<file path="src/rtl/digit_serial_abs_diff.sv">
// Digit-serial |A - B| engine: one 2-bit borrow-chained subtract per clock, followed
// by a digit-serial two's-complement pass when the raw difference comes out negative.
module digit_serial_abs_diff #(
  parameter int WIDTH = 8
) (
  input  logic             clk,
  input  logic             rstN,
  input  logic             start,
  input  logic [WIDTH-1:0] A,
  input  logic [WIDTH-1:0] B,
  output logic [WIDTH-1:0] result,
  output logic             negFlag,
  output logic             busy,
  output logic             done
);

  localparam int N  = WIDTH / 2;
  localparam int CW = (N > 1) ? $clog2(N) : 1;
  localparam logic [CW-1:0] LAST_DIGIT = CW'(N - 1);

  typedef enum logic [1:0] {IDLE, SUB, NEG, DONE} state_t;

  state_t           state, state_nx;
  logic [WIDTH-1:0] op_a, op_a_nx;
  logic [WIDTH-1:0] op_b, op_b_nx;
  logic [WIDTH-1:0] diff, diff_nx;
  logic             chain, chain_nx;
  logic [CW-1:0]    count, count_nx;
  logic [WIDTH-1:0] result_nx;
  logic             neg_nx;
  logic [2:0]       sub_sum;
  logic [2:0]       neg_sum;
  logic             last;

  // New digit enters at the MSB end while the accumulated digits move toward the LSB.
  function automatic logic [WIDTH-1:0] shift_in(input logic [1:0] d, input logic [WIDTH-1:0] v);
    logic [WIDTH+1:0] t;
    t = {d, v};
    return t[WIDTH+1:2];
  endfunction

  // chain is the borrow during SUB and the increment carry during NEG
  assign sub_sum = {1'b0, op_a[1:0]} - {1'b0, op_b[1:0]} - {2'b00, chain};
  assign neg_sum = {1'b0, ~diff[1:0]} + {2'b00, chain};
  assign last    = (count == LAST_DIGIT);

  assign busy = (state != IDLE);
  assign done = (state == DONE);

  always_comb begin
    state_nx  = state;
    op_a_nx   = op_a;
    op_b_nx   = op_b;
    diff_nx   = diff;
    chain_nx  = chain;
    count_nx  = count;
    result_nx = result;
    neg_nx    = negFlag;
    case (state)
      IDLE: begin
        if (start) begin
          op_a_nx  = A;
          op_b_nx  = B;
          diff_nx  = '0;
          chain_nx = 1'b0;
          count_nx = '0;
          state_nx = SUB;
        end
      end
      SUB: begin
        op_a_nx  = op_a >> 2;
        op_b_nx  = op_b >> 2;
        diff_nx  = shift_in(sub_sum[1:0], diff);
        chain_nx = sub_sum[2];
        count_nx = count + CW'(1);
        if (last) begin
          if (sub_sum[2]) begin
            // Raw difference is negative: negate it digit by digit (~x + 1)
            state_nx = NEG;
            count_nx = '0;
            chain_nx = 1'b1;
          end else begin
            state_nx  = DONE;
            result_nx = shift_in(sub_sum[1:0], diff);
            neg_nx    = 1'b0;
          end
        end
      end
      NEG: begin
        diff_nx  = shift_in(neg_sum[1:0], diff);
        chain_nx = neg_sum[2];
        count_nx = count + CW'(1);
        if (last) begin
          state_nx  = DONE;
          result_nx = shift_in(neg_sum[1:0], diff);
          neg_nx    = 1'b1;
        end
      end
      DONE: begin
        state_nx = IDLE;
      end
      default: begin
        state_nx = IDLE;
      end
    endcase
  end

  always_ff @(posedge clk or negedge rstN) begin
    if (!rstN) begin
      state   <= IDLE;
      op_a    <= '0;
      op_b    <= '0;
      diff    <= '0;
      chain   <= 1'b0;
      count   <= '0;
      result  <= '0;
      negFlag <= 1'b0;
    end else begin
      state   <= state_nx;
      op_a    <= op_a_nx;
      op_b    <= op_b_nx;
      diff    <= diff_nx;
      chain   <= chain_nx;
      count   <= count_nx;
      result  <= result_nx;
      negFlag <= neg_nx;
    end
  end

endmodule

</file>
<file path="config.mk">
export PLATFORM = ihp-sg13g2
export DESIGN_NAME = digit_serial_abs_diff
export DESIGN_NICKNAME = d
export VERILOG_FILES = /design/src/rtl/digit_serial_abs_diff.sv
export SDC_FILE = /design/constraint.sdc
export NUM_CORES = 1
export LEC_CHECK = 0
export ABC_AREA = 1
export BUFFER_PORTS_ARGS = -buffer_cell sg13g2_buf_2
export CAP_MARGIN = 10
export CORE_MARGIN = 22
export CORE_UTILIZATION = 37
export DETAILED_ROUTE_END_ITERATION = 8
export PLACE_DENSITY = 0.61
export SKIP_CTS_REPAIR_TIMING = 1
export SLEW_MARGIN = 20
export SYNTH_ARGS = -nofsm -noshare
export SYNTH_HDL_FRONTEND = slang
export SYNTH_SLANG_ARGS = --single-unit
</file>
<file path="constraint.sdc">
create_clock -name clk -period 0.9 [get_ports clk]
set_input_delay 0.135 -clock clk [delete_from_list [all_inputs] [get_ports clk]]
set_output_delay 0.135 -clock clk [all_outputs]
set_load 0.02 [all_outputs]
</file>
# Yosys cells after proc, flatten, opt, wreduce, memory -nomap -nowiden
# Index checks and enable logic that the tools add are counted.
# Widths: inputs -> output; s select.
# classes
addsub	4
n_eq_ne	8
muxes	27
n_reduce_logical	9
bitwise	1
# op_table
cell	count
$mux 8	6
$pmux 8 s2	3
$pmux 8 s3	1
$mux 2	6
$ne 2x2->1 const B	4
$pmux 2 s4	1
$mux 1	7
$eq 2x2->1 const B	3
$pmux 2 s3	1
$reduce_bool 2->1	3
$reduce_and 2->1	2
$reduce_and 4->1	1
$add 2x1->3	1
$pmux 1 s3	1
$reduce_and 3->1	1
$reduce_bool 3->1	1
$sub 2x2->3	1
$sub 3x1->3	1
$add 2x1->2 const B	1
$eq 2x1->1 const B	1
$logic_not 2->1	1
$not 2->2	1
$pmux 1 s2	1
# word_totals
register_bits	38
in_bits	19

# Logic depth before layout (Yosys ltp)
# logic_depth
ltp_word	5
mapped_depth	10
depth_no_buf	10

# Worst setup path after synthesis
# OpenSTA, ideal clock, no wires.
# synth_timing
kind	register to register
start	register state[1]
end	register op_b[1]
setup_time_ns	0.123
arrival_time_ns	0.831
stages_incl_launch_ff	8
synth_period_minus_slack_ns	0.954
path_slack_ns	-0.054
cell_sequence	dfrbpq_1 > nor2_2 > inv_1 > nor2_2 > nor2_2 > buf_2 > nor2_1 > a21oi_1
# synth_between
elab_chain_cells	3
# synth_lines
element	line	source
from (decl)	23	state_t state, state_nx;
from (signal assigned)	119	state <= state_nx;
$eq 2x1->1 or $logic_not 2->1 (tied branches)	59	case (state)
$reduce_bool 2->1 (no source line) or $ne 2x2->1 (tied branches)	n/a	
$reduce_and 2->1 (no source line)	n/a	
to (signal assigned)	121	op_b <= op_b_nx;
to (decl)	25	logic [WIDTH-1:0] op_b, op_b_nx;
# Several ways; a longest one is shown, not always the timed one.
# A chain may end at the register's enable or synchronous reset.

# Worst setup path in the final report
# layout_timing
start	register chain
end	register result[3]
# layout_between
elab_chain_cells	3
# layout_lines
element	line	source
from (decl)	27	logic chain, chain_nx;
from (signal assigned)	123	chain <= chain_nx;
$sub 3x1->3	43	assign sub_sum = {1'b0, op_a[1:0]} - {1'b0, op_b[1:0]} - {2'b00, chain};
$ne 2x2->1 (no source line)	n/a	
$reduce_and 4->1 (no source line)	n/a	
to (signal assigned)	125	result <= result_nx;
to (decl)	11	output logic [WIDTH-1:0] result,
# No other way between the ends.

==> reports/results.ini <==
[routing]
wl_metal2_mm=3.44
num_vias=1581
metal4_length_um=45
drc=0
wl_metal3_mm=2.69
dr.max_layer_used=Metal4
vias_per_cell=5.18
dr.pass1.iters=4
drt_wl_total_mm=6.17
post_drt_wl_per_cell_um=20.2
ant_nets=0
drt_iter0_drc=36

[floorplan]
die_area_mm2=0.0191
ios=30
core-area_mm2=0.00853
die_w_um=138
fp.dieH_um=138
initial_core_util_pct=38.5
n_tap_cell=0
rows=24

[yosys]
netlist_area_mm2=0.00328
ys_seq_area_share_pct=56.7
synth_xor_area_share_pct=0.442
synth_comb_area_leader=simple AND/OR/NAND/NOR gates
ys_types=19
synth_nets=226
synthSimpleGateAreaFrac_pct=21.2
ys_seq_elements=38
yosysWarnings=1
synth.mux.area_fraction_pct=0
syn_inst=207
syn_avg_cell_area_um2=15.9
synth_compound_area_share_pct=15.0

[critical_path]
arrival_ns=1.09
worst-r2r-setup-slack_ns=-0.1
timing.rr.end=result[3]
reg2reg_depth=9
cpPeakStageDelay_ns=0.20
critPathKind=flip-flop to flip-flop
required_ns=1.00
reg2reg_from=chain
crit_chain=nand2_2 > a21oi_2 > nand2_2 > a21oi_2 > nand2_2 > nand2_2 > buf_8 > nand2_2 > o21ai_1
cpMaxStageDelayCell=dfrbpq_2
critPathMaxFanout=8
cp-end-kind=flip-flop
startpoint_type=flip-flop
critPathMostFrequentCell=nand2_2

[final_layout]
layout_common_cells=buf_1 (38), buf_2 (38), o21ai_1 (35), dfrbpq_1 (34), inv_1 (21)
final_area_mm2=0.00449
drive_above_1_share_pct=39.3
fin_nets=319
fin_util_pct=52.7
area_growth_pct=36.9
num_antenna_cells=0

[sta]
rsz0062_at_grt=yes
skew_ns=0.00587
setup_slack_ns=-0.0966
drv_fanout=0
slew_headroom_pct=91.5
timing.fmax_mhz=1000
slew_violations=0
final_hold_viol_count=0
layout_min_cycle_time_ns=0.997
setup_violations=23
fin_crit_sh_pct=111
worstMarginPinSlew_ns=0.214

[clocking]
cts_tree=done
clock_latency_ns=0.23
clockBufferDepth=2
cts_max_level=3
cts_sinks=38
clk_pin_slew_ns=0.04
cts_root_buffer=buf_4
cts_buffers=9

[grt]
grt_max_degree=9
grt_antenna_before_repair=0
grt_pass1_vias=1595
grt_use_total_pct=4.38
grt_pass1_wl_mm=9.38
grt-ovfl-total=0

[placement]
hpwl_mm=4.56
io_buffers=29
gp_congestion=0.500
dpl_cell_area_mm2=0.00392

[worst_hold_path]
whs_endpoint=op_a[6]
hold_depth=3
hp-start=A[6]
hold_class=primary input to flip-flop

[run_status]
status=finished, violations left
violations=negative setup slack

[power]
vdd.ir_drop.worst_mv=16.2
p_per_area_mw_per_mm2=1660
leakage_uw=0.282

[flow_run]
cap_violations=0

synth_stat cells, drive strengths merged:
cell / instances / area [um^2]
dfrbpq: 38 / 1860
nand2: 36 / 287
o21ai: 35 / 318
inv: 26 / 151
nor2: 25 / 207
a21oi: 18 / 174
nand3: 10 / 90.7
nand2b: 9 / 81.6
buf: 6 / 68.9
nand3b: 1 / 12.7
nor2b: 1 / 9.07
nor3: 1 / 9.07
xnor2: 1 / 14.5
sequential cells by signal (all words and copies together) (netlist names):
register,count
result,8
op_a,8
chain,1
state,2
op_b,8
negFlag,1
diff,8
count,2
final cells by class:
| class | instances | area, um^2 |
|---|---|---|
| clock buffers | 14 | 167 |
| clock inverters | 2 | 10.9 |
| fillers | 493 | 4040 |
| inverters | 26 | 158 |
| multi-input cells | 137 | 1320 |
| flip-flops and latches | 38 | 1870 |
| repair buffers | 88 | 967 |
through the flow:
| stage | hold slack (ns) | cells | TNS [ns] | setup slack (ns) | total power (uW) |
|---|---|---|---|---|---|
| after floorplan | 0.232 | 207 | -0.00448 | -0.00255 | 5080 |
| after global placement | 0.276 | 277 | -0.873 | -0.0880 | 5880 |
| after detailed placement | 0.278 | 277 | -1.38 | -0.115 | 5940 |
| after CTS | 0.0661 | 293 | -1.83 | -0.136 | 6790 |
| after global routing | 0.0582 | 305 | -3.42 | -0.172 | 7930 |
| final | 0.0745 | 305 | -1.25 | -0.0966 | 7470 |
critical path: cells and delay by family (launching register included):
kind                   cells  cell delay, ns
AO/OA/AOI/OAI              3            0.21
buffers and inverters      1            0.11
AND/OR/NAND/NOR            5            0.32
flip-flops                 1            0.20
worst max-delay path by stage:
| stage | startpoint | to | slack, ns | cells past startpoint |
|---|---|---|---|---|
| 2_1_floorplan | op_b[0] | negFlag | -0.003 | 9 |
| 3_3_place_gp | op_b[0] | result[3] | -0.09 | 9 |
| 3_5_place_dp | op_b[0] | result[3] | -0.12 | 9 |
| 4_1_cts | op_b[0] | result[3] | -0.14 | 9 |
| 5_1_grt | chain | result[1] | -0.17 | 9 |
| 6_report | chain | result[3] | -0.1 | 9 |
kinds of logic (layout without fill, tap and decap cells):
| group | count (synthesis) | count (layout) |
|---|---|---|
| buf+inv | 32 | 130 |
| xor+xnor | 1 | 1 |
| compound gates | 53 | 53 |
| simple gates | 83 | 83 |
| flops | 38 | 38 |
per-layer routing:
metal	up-vias	track usage (%)
Metal1	890	-
Metal5	-	0
Metal4	0	0
Metal2	675	10.7
Metal3	16	7.23
power breakdown:
part | switching [uW] | total [uW] | internal, uW
sequential | 291 | 3590 | 3300
combinational | 1500 | 3030 | 1530
clock | 411 | 846 | 435
total | 2200 | 7470 | 5260
No activity file was read; power rests on OpenSTA's default activity.
